[src/rtl/id_remap_table_v2.sv]
// Remaps original IDs to unique {row, col} IDs and restores them when the response returns; one row per in-flight original ID.
// Latency: alloc grant and unique ID are combinational; the free response is registered (one cycle).
// Backpressure: alloc_ready drops when the hit row is full or no unbound row exists; frees are always accepted.
// Optional statistics outputs are enabled by defining ID_REMAP_STATS_EN.
module id_remap_table_v2 #(
  parameter int IN_ID_WIDTH  = 4,
  parameter int NUM_ROWS     = 4,
  parameter int NUM_COLS     = 4,
  parameter int OUT_ID_WIDTH = 4
) (
  input  logic                                     clk,
  input  logic                                     rst_n,
  input  logic                                     alloc_valid,
  input  logic [IN_ID_WIDTH-1:0]                   alloc_orig_id,
  output logic                                     alloc_ready,
  output logic [OUT_ID_WIDTH-1:0]                  alloc_unique_id,
  input  logic                                     free_valid,
  input  logic [OUT_ID_WIDTH-1:0]                  free_unique_id,
  output logic                                     free_rsp_valid,
  output logic [IN_ID_WIDTH-1:0]                   free_rsp_orig_id,
  output logic [$clog2(NUM_ROWS*NUM_COLS+1)-1:0]   occupancy,
  output logic                                     full,
  output logic                                     err_illegal_free
`ifdef ID_REMAP_STATS_EN
  ,
  output logic [31:0]                              stat_stall_cnt,
  output logic [$clog2(NUM_ROWS*NUM_COLS+1)-1:0]   stat_peak_occ
`endif
);

  localparam int ROW_W = $clog2(NUM_ROWS);
  localparam int COL_W = $clog2(NUM_COLS);
  localparam int OCC_W = $clog2(NUM_ROWS*NUM_COLS+1);

  // Row state: binding, bound original ID, used-slot bitmap; per-slot stored original ID.
  logic [NUM_ROWS-1:0]    bound;
  logic [IN_ID_WIDTH-1:0] row_id  [NUM_ROWS];
  logic [NUM_COLS-1:0]    bitmap  [NUM_ROWS];
  logic [IN_ID_WIDTH-1:0] slot_id [NUM_ROWS][NUM_COLS];
  logic                   ready_en;

  logic                   any_hit, any_unbound, sel_row_full;
  logic [ROW_W-1:0]       hit_row, unb_row, sel_row;
  logic [COL_W-1:0]       sel_col;
  logic [NUM_COLS-1:0]    sel_bits;
  logic                   alloc_fire;

  logic [ROW_W-1:0]       free_row;
  logic [COL_W-1:0]       free_col;
  logic                   free_legal, free_ok;
  logic [IN_ID_WIDTH-1:0] free_data;

  logic [NUM_COLS-1:0]    bitmap_nxt [NUM_ROWS];
  logic [OCC_W-1:0]       occ_nxt;

  // Row select (hit first, else lowest unbound row) and lowest free column in that row.
  always_comb begin
    any_hit      = 1'b0;
    any_unbound  = 1'b0;
    hit_row      = '0;
    unb_row      = '0;
    sel_col      = '0;
    sel_row_full = 1'b1;
    for (int r = NUM_ROWS-1; r >= 0; r--) begin
      if (bound[r] && (row_id[r] == alloc_orig_id)) begin
        any_hit = 1'b1;
        hit_row = ROW_W'(r);
      end
      if (!bound[r]) begin
        any_unbound = 1'b1;
        unb_row     = ROW_W'(r);
      end
    end
    sel_row  = any_hit ? hit_row : unb_row;
    sel_bits = bitmap[sel_row];
    for (int c = NUM_COLS-1; c >= 0; c--) begin
      if (!sel_bits[c]) begin
        sel_col      = COL_W'(c);
        sel_row_full = 1'b0;
      end
    end
  end

  // A hit on a full row stalls rather than spilling, which keeps per-ID ordering.
  assign alloc_ready     = ready_en && (any_hit ? !sel_row_full : any_unbound);
  assign alloc_unique_id = OUT_ID_WIDTH'({sel_row, sel_col});
  assign alloc_fire      = alloc_valid && alloc_ready;

  assign free_row = free_unique_id[COL_W +: ROW_W];
  assign free_col = free_unique_id[COL_W-1:0];

  // Free is legal only for an existing row whose addressed slot is in use; also fetch the stored ID.
  always_comb begin
    free_legal = 1'b0;
    free_data  = '0;
    for (int r = 0; r < NUM_ROWS; r++) begin
      for (int c = 0; c < NUM_COLS; c++) begin
        if ((free_row == ROW_W'(r)) && (free_col == COL_W'(c)) && bitmap[r][c]) begin
          free_legal = 1'b1;
          free_data  = slot_id[r][c];
        end
      end
    end
  end

  assign free_ok = free_valid && free_legal;

  // Next bitmaps and occupancy; the alloc sees the pre-free bitmap, so a freed slot is not reused this cycle.
  always_comb begin
    for (int r = 0; r < NUM_ROWS; r++) begin
      bitmap_nxt[r] = bitmap[r];
      if (free_ok && (free_row == ROW_W'(r)))
        bitmap_nxt[r] = bitmap_nxt[r] & ~(NUM_COLS'(1) << free_col);
      if (alloc_fire && (sel_row == ROW_W'(r)))
        bitmap_nxt[r] = bitmap_nxt[r] | (NUM_COLS'(1) << sel_col);
    end
    occ_nxt = occupancy;
    case ({alloc_fire, free_ok})
      2'b10:   occ_nxt = occupancy + OCC_W'(1);
      2'b01:   occ_nxt = occupancy - OCC_W'(1);
      default: occ_nxt = occupancy;
    endcase
  end

  // Control state: bitmaps, row bindings, occupancy, registered free response, sticky error.
  always_ff @(posedge clk or negedge rst_n) begin
    if (!rst_n) begin
      ready_en         <= 1'b0;
      bound            <= '0;
      occupancy        <= '0;
      free_rsp_valid   <= 1'b0;
      free_rsp_orig_id <= '0;
      err_illegal_free <= 1'b0;
      for (int r = 0; r < NUM_ROWS; r++) begin
        bitmap[r] <= '0;
        row_id[r] <= '0;
      end
    end else begin
      ready_en  <= 1'b1;
      occupancy <= occ_nxt;
      for (int r = 0; r < NUM_ROWS; r++) begin
        bitmap[r] <= bitmap_nxt[r];
        bound[r]  <= |bitmap_nxt[r];
      end
      if (alloc_fire && !any_hit)
        row_id[sel_row] <= alloc_orig_id;
      free_rsp_valid <= free_ok;
      if (free_ok)
        free_rsp_orig_id <= free_data;
      if (free_valid && !free_legal)
        err_illegal_free <= 1'b1;
    end
  end

  // Slot payload storage; stale contents are harmless because the bitmap gates every read.
  always_ff @(posedge clk) begin
    if (alloc_fire)
      slot_id[sel_row][sel_col] <= alloc_orig_id;
  end

  assign full = (occupancy == OCC_W'(NUM_ROWS*NUM_COLS));

`ifdef ID_REMAP_STATS_EN
  // Saturating stall counter and peak-occupancy tracker.
  always_ff @(posedge clk or negedge rst_n) begin
    if (!rst_n) begin
      stat_stall_cnt <= '0;
      stat_peak_occ  <= '0;
    end else begin
      if (alloc_valid && !alloc_ready && !(&stat_stall_cnt))
        stat_stall_cnt <= stat_stall_cnt + 32'd1;
      if (occ_nxt > stat_peak_occ)
        stat_peak_occ <= occ_nxt;
    end
  end
`endif

endmodule
[config.mk]
export PLATFORM = ihp-sg13g2
export DESIGN_NAME = id_remap_table_v2
export DESIGN_NICKNAME = d
export VERILOG_FILES = /design/src/rtl/id_remap_table_v2.sv
export SDC_FILE = /design/constraint.sdc
export NUM_CORES = 1
export LEC_CHECK = 0
export ABC_CLOCK_PERIOD_IN_PS = 2700
export BUFFER_PORTS_ARGS = -buffer_cell sg13g2_buf_2
export CORE_MARGIN = 20
export CORE_UTILIZATION = 48
export DETAILED_ROUTE_END_ITERATION = 10
export GPL_ROUTABILITY_DRIVEN = 1
export PLACE_DENSITY = 0.67
export SETUP_SLACK_MARGIN = 0.1
export SLEW_MARGIN = 20
export SYNTH_ARGS = -nofsm -noshare
export SYNTH_HDL_FRONTEND = slang
export SYNTH_SLANG_ARGS = --single-unit
[constraint.sdc]
create_clock -name clk -period 2.7 [get_ports clk]
set_clock_uncertainty 0.1 [all_clocks]
set_input_delay 0.135 -clock clk [delete_from_list [all_inputs] [get_ports clk]]
set_output_delay 0.135 -clock clk [all_outputs]
set_load 0.02 [all_outputs]
Word level (Yosys, flattened, before mapping)
Memories as Yosys holds them, arrays and structs flattened.
Cells that the tools add are included.

storage, ports and cells
  memories = 1
  memory bits (writable) = 64
  logic and storage cells = 189
  output and inout bits = 17
  input port bits = 12
  register bits = 48

cells by class
  bitwise logic cells = 11
  shift operators = 2
  reduce and logical (&&, ||, !) cells = 62
  $lt $le $gt $ge = 4
  $add $sub $neg = 2
  mux-type cells = 77
  eq/ne operators = 16

memories
  memory   depth  width  rd ports  clocked after memory_dff  write ports  line  RTL
  slot_id  4      16     4         0                         1            39    logic [IN_ID_WIDTH-1:0] slot_id [NUM_ROWS][NUM_COLS];

operators by type and width
  operator               number
  $mux W4                28
  $logic_and A1 B1 Y1    51
  $mux W1                30
  $mux W2                13
  $and A4 B4 Y4          4
  $bwmux W16             1
  $demux W4 S2           2
  $eq A4 B4 Y1           4
  $mux W16               1
  $or A4 B4 Y4           4
  $reduce_or A4 Y1       4
  $eq A2 B2 Y1 const B   7
  $pmux W5 S2            1
  $bmux W4 S2            1
  $eq A2 B1 Y1 const B   4
  $shl A1 B2 Y4 const A  2
  $ge A3 B3 Y1 const B   2
  $logic_not A2 Y1       3
  $lt A3 B1 Y1 const B   2
  $not A2 Y3             2
  $add A5 B1 Y5 const B  1
  $eq A5 B5 Y1 const B   1
  $sub A5 B1 Y5 const B  1
  $not A4 Y4             1
  2 further kinds        4

Depth between registers and ports, before layout
Gate-level depths: netlist of run 1.

  depth in word-level cells = 25
  mapped depth = 16
  mapped depth without buffers = 10

Worst setup path after synthesis of run 1
No wires, ideal clock.

  path kind = input port to flip-flop
  start = input alloc_orig_id[1]
  end = register occupancy[1]
  buffers on the path = 5
  stages on the path = 14
  arrival time = 1.685 ns
  path slack = 0.791 ns
  required time = 2.475 ns
  setup time = 0.125 ns
  cells stage by stage = buf_4 xor2_1 nor3_2 a21o_1 buf_2 and3_1 buf_4 a22oi_1 a22oi_1 buf_4 buf_16 a21o_1 mux2_1 xor2_1

on the way
  word-level cells in the longest chain between the ends = 21

ends and longest elaborated chain
  what                                                      line  RTL
  start: declaration                                        14    input logic [IN_ID_WIDTH-1:0] alloc_orig_id,
  $eq A4 B4 Y1                                              65    if (bound[r] && (row_id[r] == alloc_orig_id)) begin
  $logic_and A1 B1 Y1                                       65
  $mux W2 / $mux W1 (equally long branches) (4 in series)   65
  $mux W2                                                   74    sel_row = any_hit ? hit_row : unb_row;
  $not A2 Y3 (implied by the code)                          75    sel_bits = bitmap[sel_row];
  $bmux W4 S2                                               75
  $mux W4 (implied by the code) (2 in series)               75
  $mux W1 (4 in series)                                     77    if (!sel_bits[c]) begin
  $logic_not A1 Y1                                          85    assign alloc_ready = ready_en && (any_hit ? !sel_row_full : any_unbound);
  $mux W1 (*)                                               85
  $logic_and A1 B1 Y1 (*)                                   85
  $logic_and A1 B1 Y1 (*)                                   87    assign alloc_fire = alloc_valid && alloc_ready;
  $eq A2 B1 Y1 / $eq A2 B2 Y1 (equally long branches)       118   case ({alloc_fire, free_ok})
  $pmux W5 S2 / $reduce_bool A2 Y1 (equally long branches)  n/a
  end signal: assignment                                    140   occupancy <= occ_nxt;
  end: declaration                                          21    output logic [$clog2(NUM_ROWS*NUM_COLS+1)-1:0] occupancy,

Every way passes the cells marked *; elsewhere a longest branch is shown, timed or not. The select of a mux whose other input is x is not followed.
A chain may end at the register's enable or synchronous reset.

==> results of run 1 <==
[metrics by stage]
step           utilization (%)  cell area (sq um)  instances  worst slack, ns
5_1_grt                  56.78              12170        684          0.08517
3_5_place_dp             52.35              11230        651           0.2562
3_3_place_gp             52.35              11230        651           0.3638
6_report                 56.78              12170        684           0.2117
2_1_floorplan                -              11230        627           0.7906
4_1_cts                  56.30              12070        674           0.1591
[worst max-delay path, cell delays in order]
cell and delay, ns:
dlygate4sd3_1 0.36, buf_2 0.13, buf_1 0.13, xor2_1 0.13, nor3_2 0.23, a221oi_1 0.15
buf_2 0.12, a21o_1 0.14, a22oi_1 0.14, a22oi_1 0.11, buf_1 0.16, nand3_1 0.08
buf_1 0.18, nand2_1 0.13, or4_1 0.22
[cell usage after synthesis, types with 13 or more instances]
cell type	number
nand2_1	21
and2_1	13
nor2_1	19
a22oi_1	43
o21ai_1	42
xor2_1	14
nand3_1	14
nand4_1	21
buf_4	17
dfrbpq_1	112
inv_1	20
nand2b_1	14
buf_1	22
mux2_1	83
[cells by family after synthesis]
logic type | Yosys count | synth area share (%)
compound gates | 112 | 10.84
xor+xnor | 18 | 2.427
buf+inv | 74 | 6.792
flops | 112 | 50.97
mux | 83 | 13.99
other cells | 1 | 0.06742
simple gates | 163 | 14.92
[power groups by stage]
stage                     registers, W  logic (W)  clock network [W]
after floorplan                0.00340    0.00133                  0
after global placement         0.00349    0.00157                  0
after detailed placement       0.00351    0.00159                  0
after CTS                      0.00349    0.00161            0.00137
after global routing           0.00353    0.00183            0.00142
final                          0.00348    0.00167            0.00135
[layout by cell type, fill, tap and decap left out, drive strengths merged]
cell type      n
dfrbpq       112
buf          105
mux2          83
tiehi         65
a22oi         43
o21ai         42
nand2         27
nand4         21
nor2          21
inv           20
nand2b        15
xor2          14
nand3         14
and2          13
nor3          12
a21oi         11
nor2b          9
a221oi         9
and4           7
and3           7
a21o           7
dlygate4sd3    6
nor4           5
xnor2          4
or2            4
or4            4
nand3b         3
or3            1
[flip-flops by register name (all words and copies together), names as in the netlist, 4 cells and up]
| name | count |
|---|---|
| slot_id | 64 |
| bitmap | 16 |
| row_id | 16 |
| occupancy | 5 |
| bound | 4 |
| free_rsp_orig_id | 4 |
[layer usage]
metal / routed length, um / vias to the layer above / track usage (%)
Metal5: 105 / - / 0.2422
Metal4: 1174 / 14 / 0.5069
Metal3: 10070 / 167 / 13.32
Metal2: 10130 / 2106 / 18.84
Metal1: - / 2292 / -
[cell type report]
type                            instances  area, sq um
Fill cell                            1160         9268
Tie cell                               65        471.7
Sequential cell                       112         5487
Multi-Input combinational cell        376         4547
Clock buffer                           17        749.3
Timing Repair Buffer                   94        811.0
Inverter                               20        108.9
[path summary, 6_finish.rpt]
| kind | startpoint | to | slack, ns | depth (start not counted) |
|---|---|---|---|---|
| max | alloc_orig_id[0] | bound[1] | 0.21 | 15 |
| min | free_unique_id[2] | err_illegal_free | 0.11 | 4 |
| max reg2reg | row_id[15] | slot_id[0][7] | 0.45 | 12 |
| min reg2reg | err_illegal_free | err_illegal_free | 0.19 | 1 |
| max in group asynchronous | rst_n | row_id[1] | 1.51 | 5 |
| min in group asynchronous | rst_n | bitmap[12] | 0.31 | 2 |
[repair_timing]
action,in CTS,in global routing
hold buffers,6,0
hold endpoints to repair,12,0
setup buffers,0,10
setup endpoints to repair,0,70
gates resized for setup,0,8
==> metrics.md, run 1 <==
| Metric | Value |
|---|---|
| Total Die Area | 0.03601 sq mm |
| Iter 0 DRT Violations | 272 |
| Failing checks | fanout limit |
| P&R area growth vs syn | 13.08% |
| Seq cells post-synth | 112 |
| # Taps | 0 |
| CP endpoint kind | flop |
| Cell Pwr Density | 534.5 mW/mm^2 |
| Ys Warns | 1 |
| Max Slew Vio Count | 0 |
| Initial antenna violation count | 0 |
| Final wirelength | 21,480 um |
| Minimum clock period | 2.488 ns |
| Final setup fails | 0 |
| Comb pwr share | 25.7% |
| Share of layout cells above drive strength 1 | 10.23% |
| Global route overflow | 0 |
| CTS Sinks | 112 |
| P_sw | 0.001686 W |
| CTS max path bufs | 2 |
| Nets | 698 |
| Max Fclk | 401.9 MHz |
| DR pass1 iterations | 4 |
| Core area | 0.02144 sq mm |
| Max-fanout violation count | 1 |
| Setup total negative slack | 0 ns |
| Sw Ratio | 25.91% |
| CTS H-tree depth | 4 |
| Critical path startpoint category | input port |
| DRC violations left | 0 |
| Drt wl/cell | 31.40 um |
| Min Hold Slack | 0.1100 ns |
| Placed wire-length estimate | 16,550 um |
| Starting Density | 50.21% |
| Top_reg_cell synth | dfrbpq_1 |
| Gpl congestion | 0.4929 |
| Outcome | finished with violations |
| Flop pwr share | 53.5% |
| Leakage power | 648.1 nW |
| Slew headroom | 76.41% |
| Maximum vdd drop | 5.321 mV |
| Total power | 0.006507 W |
| Clock Latency Late Sink | 0.31 ns |
| Die W | 189.8 um |
| Area share of the largest cell type after synthesis | 50.97% |
| Seq/Total Area, Yosys | 50.97% |
| Worst path arrival time | 2.56 ns |
| Final hold vios | 0 |
| Antenna Cells | 0 |
| Die Span Y | 189.8 um |
| RSZ-0062 raised after global routing | yes |
| Root buffer cell | buf_8 |
| Row count | 38 |
| CTS Buf Count | 17 |
| Boundary Pins | 29 |
| Via Count | 4,579 |
| Cell variety after synth | 36 |
| First-pass GRT wire length | 32,900 um |
| Mean cell area of the mapped netlist | 19.12 sq um |
| Vias in the first global route | 4,788 |
| Port buffer count | 28 |
| Critical path type | input port to flop |
| CTS tree | done |
| Ranking of synthesized cells by area | dfrbpq_1 (51%), mux2_1 (14%), a22oi_1 (4.3%) |
| GRT Total Usage | 8.071% |
| HP Class | input port to flop |
| Clk pwr share | 20.8% |
| Final Cycle Share | 92.16% |
| Largest net degree at the start of global routing | 17 |
| Mapped Cells | 563 |
| Synthesized area | 0.01077 sq mm |
| Vias per std cell | 6.694 |
| Most area-hungry cell type in the Yosys netlist | dfrbpq_1 |
| Worst-path clk slew | 0.03 ns |
| Detail Route Antenna Nets | 0 |
| Critical-path maximum fanout | 8 |
| Critical Path RT | 2.77 ns |
| Worst Tran Pin Value | 0.5914 ns |
| MaxCap Viol Count | 0 |
| Internal power | 0.004821 W |
(Power assumes the default switching activity.)
==> run 2, diff against run 1 <==
- SETUP_SLACK_MARGIN: 0.1 -> 0.5
- SKIP_LAST_GASP: not set -> 1
==> run 2 against run 1 <==
Net effect: the flow still finishes with violations (fanout limit); worst hold slack better by 0.0021 ns; combinational power up 11%; via count up 2.8%; sequential share of layout area down 0.88 points; global-route usage about the same; first-iteration DRC count up 19%; critical path type is now flop to primary output; critical endpoint is now alloc_unique_id[1]; largest power group unchanged.
==> metrics.md, run 2 (synthesis results as in run 1) <==
| Metric | Value |
|---|---|
| Outcome | finished with violations |
| Failing checks | fanout limit |
| Placed wire-length estimate | 16,550 um (unchanged) |
| First-pass GRT wire length | 33,080 um (+0.55%) |
| Detail Route Antenna Nets | 0 (unchanged) |
| Max Fclk | 469.9 MHz (+17%) |
| Vias in the first global route | 4,803 (+0.31%) |
| CTS Sinks | 112 (unchanged) |
| CTS tree | done |
| Initial antenna violation count | 0 (unchanged) |
| Cell Pwr Density | 538.2 mW/mm^2 (+0.70%) |
| CTS Buf Count | 17 (unchanged) |
| DRC violations left | 0 (unchanged) |
| Antenna Cells | 0 (unchanged) |
| Final wirelength | 21,970 um (+2.3%) |
| Critical Path RT | 2.47 ns (-0.30 ns) |
| Die W | 189.8 um (unchanged) |
| GRT Total Usage | 8.101% (+0.030 points) |
| Maximum vdd drop | 6.563 mV (+23%) |
| Worst-path clk slew | 0.03 ns (about the same) |
| Max-fanout violation count | 1 (unchanged) |
| Post-Place Cells | 651 (unchanged) |
| Critical path type | flop to primary output |
| CTS H-tree depth | 4 (unchanged) |
| DR pass1 iterations | 5 (+1) |
| RSZ-0062 raised after global routing | yes |
| Final setup fails | 0 (unchanged) |
| Clock Latency Late Sink | 0.31 ns (about the same) |
| Worst path arrival time | 1.89 ns (-0.67 ns) |
| CTS max path bufs | 2 (unchanged) |
| Commonest non-fill, non-tap cell in the layout | dfrbpq_1 |
| Setup total negative slack | 0 ns (unchanged) |
| Global route overflow | 0 (unchanged) |
| Largest register FFs | 64 (unchanged) |
| P&R area growth vs syn | 15.49% |
| Final hold vios | 0 (unchanged) |
| Regs by FF count | slot_id: 64 flops, bitmap: 16 flops, row_id: 16 flops |
| Critical Path Max Stage Delay | 0.23 ns (-0.13 ns) |
| Row count | 38 (unchanged) |
| Leakage power | 637.7 nW (-1.6%) |
| Critical path startpoint category | flop |
| Vias per std cell | 6.679 (-0.22%) |
| Total Die Area | 0.03601 sq mm (unchanged) |
| Share of layout cells above drive strength 1 | 12.06% (+1.8 points) |
| Critical Path, Cell by Cell | xor2_1 -> nor3_2 -> buf_8 -> a21o_1 -> and3_1 -> a22oi_1 -> a22oi_1 -> buf_2 -> nor2b_2 -> buf_8 |
| Biggest register | slot_id |
| Worst Tran Pin Value | 0.6004 ns (+0.008997 ns) |
| HP Class | input port to flop |
| MaxCap Viol Count | 0 (unchanged) |
| Core area | 0.02144 sq mm (unchanged) |
| CP endpoint kind | primary output |
| Nets | 719 (+3.0%) |
| Port buffer count | 28 (unchanged) |
| Root buffer cell | buf_8 |
| Slowest-stage cell, CP | and3_1 |
| Iter 0 DRT Violations | 323 (+19%) |
| Die Span Y | 189.8 um (unchanged) |
| Starting Density | 50.21% (unchanged) |
| Boundary Pins | 29 (unchanged) |
| Slew headroom | 76.05% (-0.36 points) |
| Gpl congestion | 0.4929 (unchanged) |
| Minimum clock period | 2.128 ns (-0.3603 ns) |
| # Taps | 0 (unchanged) |
| Largest net degree at the start of global routing | 17 (unchanged) |
| Commonest cells after routing, fill and taps aside | dfrbpq_1 (108), mux2_1 (83), buf_1 (65), tiehi (65), a22oi_1 (43) |
| Non-Filler Instances | 705 (+3.1%) |
| Drt wl/cell | 31.16 um (-0.76%) |
| Fillcell total | 1,138 (-1.9%) |
| Via Count | 4,709 (+2.8%) |
| Critical-path maximum fanout | 7 (-1) |
| Max Slew Vio Count | 0 (unchanged) |
| Final Cycle Share | 78.82% (-13 points) |
-- run 2: critical path, delay by kind of cell, from the launching register on --
kind,cells,cell delay [ns]
xor+xnor,1,0.11
buf+inv,3,0.33
flops,1,0.19
compound gates,3,0.46
simple gates,3,0.48
-- run 2: path summary, 6_finish.rpt --
check / cells after the start / slack [ns] / endpoint / start
worst max-delay path: 10 / 0.57 / alloc_unique_id[1] / row_id[3]
worst min-delay path: 4 / 0.11 / err_illegal_free / free_unique_id[2]
worst max register to register: 11 / 0.59 / slot_id[0][15] / row_id[2]
worst min register to register: 1 / 0.19 / err_illegal_free / err_illegal_free
max in group asynchronous: 5 / 1.50 / row_id[1] / rst_n
min in group asynchronous: 2 / 0.31 / bitmap[0] / rst_n
-- run 2: layout make-up --
cell class	instances	area [sq um]	area share, %
clock buffer	17	749.3	6.027
timing repair buffer	115	1043	8.390
tie	65	471.7	3.794
inverter	20	108.9	0.8755
sequential	112	5494	44.18
multi-input combinational	376	4567	36.73
-- run 2: layer usage --
| metal | vias to the layer above | routed length, um | track usage [%] | share of wire, % |
|---|---|---|---|---|
| Metal4 | 8 | 1371 | 0.4575 | 6.2 |
| Metal3 | 191 | 10310 | 13.47 | 47 |
| Metal2 | 2178 | 10200 | 18.89 | 46 |
| Metal1 | 2332 | - | - | - |
| Metal5 | - | 88 | 0.1937 | 0.40 |
-- run 2: timing repair --
| item | in CTS | in global routing |
|---|---|---|
| pin swaps | 1 | 22 |
| setup buffers | 8 | 23 |
| endpoints found under the hold margin | 12 | 0 |
| gates resized for setup | 7 | 20 |
| endpoints found under the setup margin | 62 | 84 |
| hold buffers | 6 | 0 |
-- run 2: metrics by stage --
step / setup WS [ns] / hold slack [ns] / area, sq um / total power (W) / util, %
floorplan: 0.7906 / 0.1320 / 11230 / 0.004727 / -
global placement: 0.3638 / 0.1783 / 11230 / 0.005063 / 52.35
detailed placement: 0.2562 / 0.1794 / 11230 / 0.005100 / 52.35
CTS: 0.4517 / 0.1015 / 12170 / 0.006508 / 56.75
global route: 0.4164 / 0.08186 / 12430 / 0.006973 / 57.99
finish: 0.5720 / 0.1121 / 12430 / 0.006692 / 57.99
-- run 2: power breakdown --
| part | switching (W) | total, W | internal, W |
|---|---|---|---|
| registers | 0.000318 | 0.00349 | 0.00317 |
| clock network | 0.000463 | 0.00135 | 0.000888 |
| logic | 0.000961 | 0.00185 | 0.000887 |
| total | 0.00174 | 0.00669 | 0.00495 |
==> run 3, diff against run 2 <==
- ABC_AREA: not set -> 1
- ABC_CLOCK_PERIOD_IN_PS: 2700 -> 2100
- clock period: 2.7 -> 2.1 ns (I/O delays scaled with it)
==> run 3 against run 2 <==
Net effect: the run ends with fanout limit, setup timing unresolved; worst hold slack got worse by 0.047 ns; critical endpoint is now row_id[10]; combinational power rose by 91%; sequential power rose by 26%; final cell count rose by 35%; first-iteration DRC count fell by 1.2%; flip-flop and latch count did not move; register-to-register slack got worse by 0.95 ns; synthesized cell count rose by 17%; critical path depth rose by 19.
==> metrics.md, run 3 <==
| Metric | Value |
|---|---|
| P&R area growth vs syn | 32.20% |
| Final setup fails | 60 (+60) |
| Regs by FF count | slot_id: 64 flops, bitmap: 16 flops, row_id: 16 flops |
| FF-to-FF End | row_id[10] |
| Via Count | 5,605 (+19%) |
| Clock Latency Late Sink | 0.30 ns (about the same) |
| Boundary Pins | 29 (unchanged) |
| Cell Pwr Density | 700.0 mW/mm^2 (+30%) |
| HP Class | input port to flop |
| Failing checks | fanout limit, setup timing |
| Slowest-stage cell, CP | dfrbpq_2 |
| Core area | 0.02124 sq mm (-0.96%) |
| Critical path type | flop to flop |
| Worst reg2reg startpoint | row_id[10] |
| Max Slew Vio Count | 0 (unchanged) |
| MaxCap Viol Count | 0 (unchanged) |
| Commonest cells post-synth | nand2_1 (146), dfrbpq_1 (112), o21ai_1 (101) |
| Final setup margin | -0.3631 ns (-0.9351 ns) |
| R2r setup slk | -0.36 ns (-0.95 ns) |
| Worst slack at placement | -0.1871 ns (-0.4433 ns) |
| Count leader, synth | nand2_1 |
| GRT Total Usage | 8.941% (+0.84 points) |
| Minimum clock period | 2.463 ns |
| Iter 0 DRT Violations | 319 (-1.2%) |
| Largest register FFs | 64 (unchanged) |
| Die W | 188.5 um (-0.70%) |
| Critical path startpoint category | flop |
| Vias in the first global route | 5,427 (+13%) |
| Slew headroom | 89.24% (+13 points) |
| Worst setup path endpoint | row_id[10] |
| Max Fclk | 406.0 MHz |
| Root buffer cell | buf_8 |
| CTS max path bufs | 2 (unchanged) |
| DRC violations left | 0 (unchanged) |
| First-pass GRT wire length | 36,560 um (+11%) |
| Starting Density | 49.81% (-0.40 points) |
| Top_reg_cell synth | dfrbpq_1 |
| Global route overflow | 0 (unchanged) |
| Commonest cells after routing, fill and taps aside | buf_1 (160), nand2_1 (105), o21ai_1 (101) |
| Mean cell area of the mapped netlist | 16.05 sq um (-16%) |
| CP endpoint kind | flop |
| Outcome | finished with violations |
| Nets | 952 (+32%) |
| Worst Tran Pin Value | 0.2697 ns (-0.3307 ns) |
| Most area-hungry cell type in the Yosys netlist | dfrbpq_1 |
| Gpl congestion | 0.5209 (+5.7%) |
| Antenna Cells | 0 (unchanged) |
| Synthesized area | 0.01058 sq mm (-1.8%) |
| Drt wl/cell | 25.38 um (-19%) |
| Initial antenna violation count | 0 (unchanged) |
| Total Die Area | 0.03551 sq mm (-1.4%) |
| Final hold vios | 0 (unchanged) |
| Placed wire-length estimate | 17,680 um (+6.8%) |
| Final Cycle Share | 117.3% |
| Detail Route Antenna Nets | 0 (unchanged) |
| Setup total negative slack | -4.057 ns (-4.057 ns) |
| Ys Warns | 1 (unchanged) |
| Commonest non-fill, non-tap cell in the layout | buf_1 |
| CTS tree | done |
| Critical-path maximum fanout | 2 (-5) |
| Biggest register | slot_id |
| Area share of the largest cell type after synthesis | 51.87% (+0.91 points) |
| Maximum vdd drop | 15.23 mV (+130%) |
| Most frequent CP cell | buf_1 |
| Cell variety after synth | 35 (-2.8%) |
| # Taps | 0 (unchanged) |
| Largest net degree at the start of global routing | 17 (unchanged) |
| Worst-path clk slew | 0.03 ns (about the same) |
| CTS Buf Count | 17 (unchanged) |
| Mapped Cells | 659 (+17%) |
| CTS H-tree depth | 4 (unchanged) |
| Worst path arrival time | 2.53 ns (+0.64 ns) |
| Critical Path Max Stage Delay | 0.20 ns (-0.03 ns) |
| Die Span Y | 188.5 um (-0.70%) |
| Ranking of synthesized cells by area | dfrbpq_1 (52%), nand2_1 (10%), o21ai_1 (8.7%) |
| Cell count of the worst reg-to-reg path | 29 (+18) |
| Critical Path RT | 2.17 ns (-0.30 ns) |
| Port buffer count | 28 (unchanged) |
| Vias per std cell | 5.881 (-12%) |
| Leakage power | 558.9 nW (-12%) |
| Share of layout cells above drive strength 1 | 27.18% (+15 points) |
| Seq/Total Area, Yosys | 51.87% (+0.91 points) |
| Launch point of the worst path | row_id[10] |
| CTS Sinks | 112 (unchanged) |
| RSZ-0062 raised after global routing | yes |
| Final wirelength | 24,190 um (+10%) |
| Row count | 38 (unchanged) |
| Seq cells post-synth | 112 (unchanged) |
| DR pass1 iterations | 4 (-1) |
| Max-fanout violation count | 1 (unchanged) |
## run 3: cell types whose count changed after synthesis, sizes merged, moves of 21 or more
cell   delta
a22oi    -22
buf      -31
inv      +21
mux2     -79
nand2   +155
nor2     +26
nor2b    +21
o21ai    +59
## run 3: layout make-up
cell class | count | area (sq um)
Multi-Input combinational cell | 482 | 4712
Clock buffer | 32 | 858.2
Inverter | 41 | 283.0
Fill cell | 1031 | 7252
Sequential cell | 112 | 5518
Tie cell | 65 | 471.7
Timing Repair Buffer | 221 | 2141
## run 3: worst min-delay path by stage
stage,startpoint,end,slack (ns),depth (start not counted)
2_1_floorplan,rst_n,bitmap[0],0.10,0
3_3_place_gp,err_illegal_free,err_illegal_free,0.17,1
3_5_place_dp,err_illegal_free,err_illegal_free,0.18,1
4_1_cts,alloc_orig_id[2],row_id[6],0.03,4
5_1_grt,alloc_orig_id[2],row_id[6],0.08,4
6_report,alloc_orig_id[2],row_id[6],0.07,4
## run 3: cell families after synthesis
kind of cell | Yosys count | share of synthesized area, %
muxes | 4 | 0.6862
and+or+nand+nor | 329 | 27.60
AOI/OAI and AO/OA | 138 | 12.60
xor gates and xnor gates | 11 | 1.510
DFF | 112 | 51.87
buffers and inverters | 64 | 5.661
other | 1 | 0.06862
## run 3: metrics by stage
stage	instances	total power, W	util [%]	hold slack (ns)	area (sq um)
4_1_cts	909	0.009344	63.16	0.03328	13410
3_3_place_gp	836	0.006943	56.61	0.1711	12020
3_5_place_dp	836	0.007047	56.61	0.1763	12020
6_report	953	0.009789	65.85	0.06534	13980
2_1_floorplan	723	0.006074	-	0.1020	11150
5_1_grt	953	0.01024	65.85	0.08027	13980
## run 3: critical path: cells and delay by family, from the launching register on
| family | cells | cell delay (ns) |
|---|---|---|
| buffers and inverters | 27 | 1.91 |
| flip-flops | 1 | 0.20 |
| AND/OR/NAND/NOR | 1 | 0.06 |
| AO/OA/AOI/OAI | 1 | 0.04 |
## run 3: what timing repair did
action                     CTS  global route
gates resized for setup     38            56
setup endpoints to repair  111           113
hold buffers                 2             0
pin swaps                   27            24
setup buffers               39            44
hold endpoints to repair     7             0
## run 3: power by group
part | switching (W) | internal, W | total [W]
registers | 0.000388 | 0.00402 | 0.00441
logic | 0.00186 | 0.00167 | 0.00353
clock network | 0.000633 | 0.00122 | 0.00186
total | 0.00288 | 0.00691 | 0.00979
## run 3: layer usage
metal   global-route usage [%]  vias up  wire length (um)  share of wire (%)
Metal3                   13.30      200              9763                 40
Metal4                  0.4386        2              1272                5.3
Metal2                   23.21     2604             13130                 54
Metal5                       0        -                13              0.054
Metal1                       -     2799                 -                  -
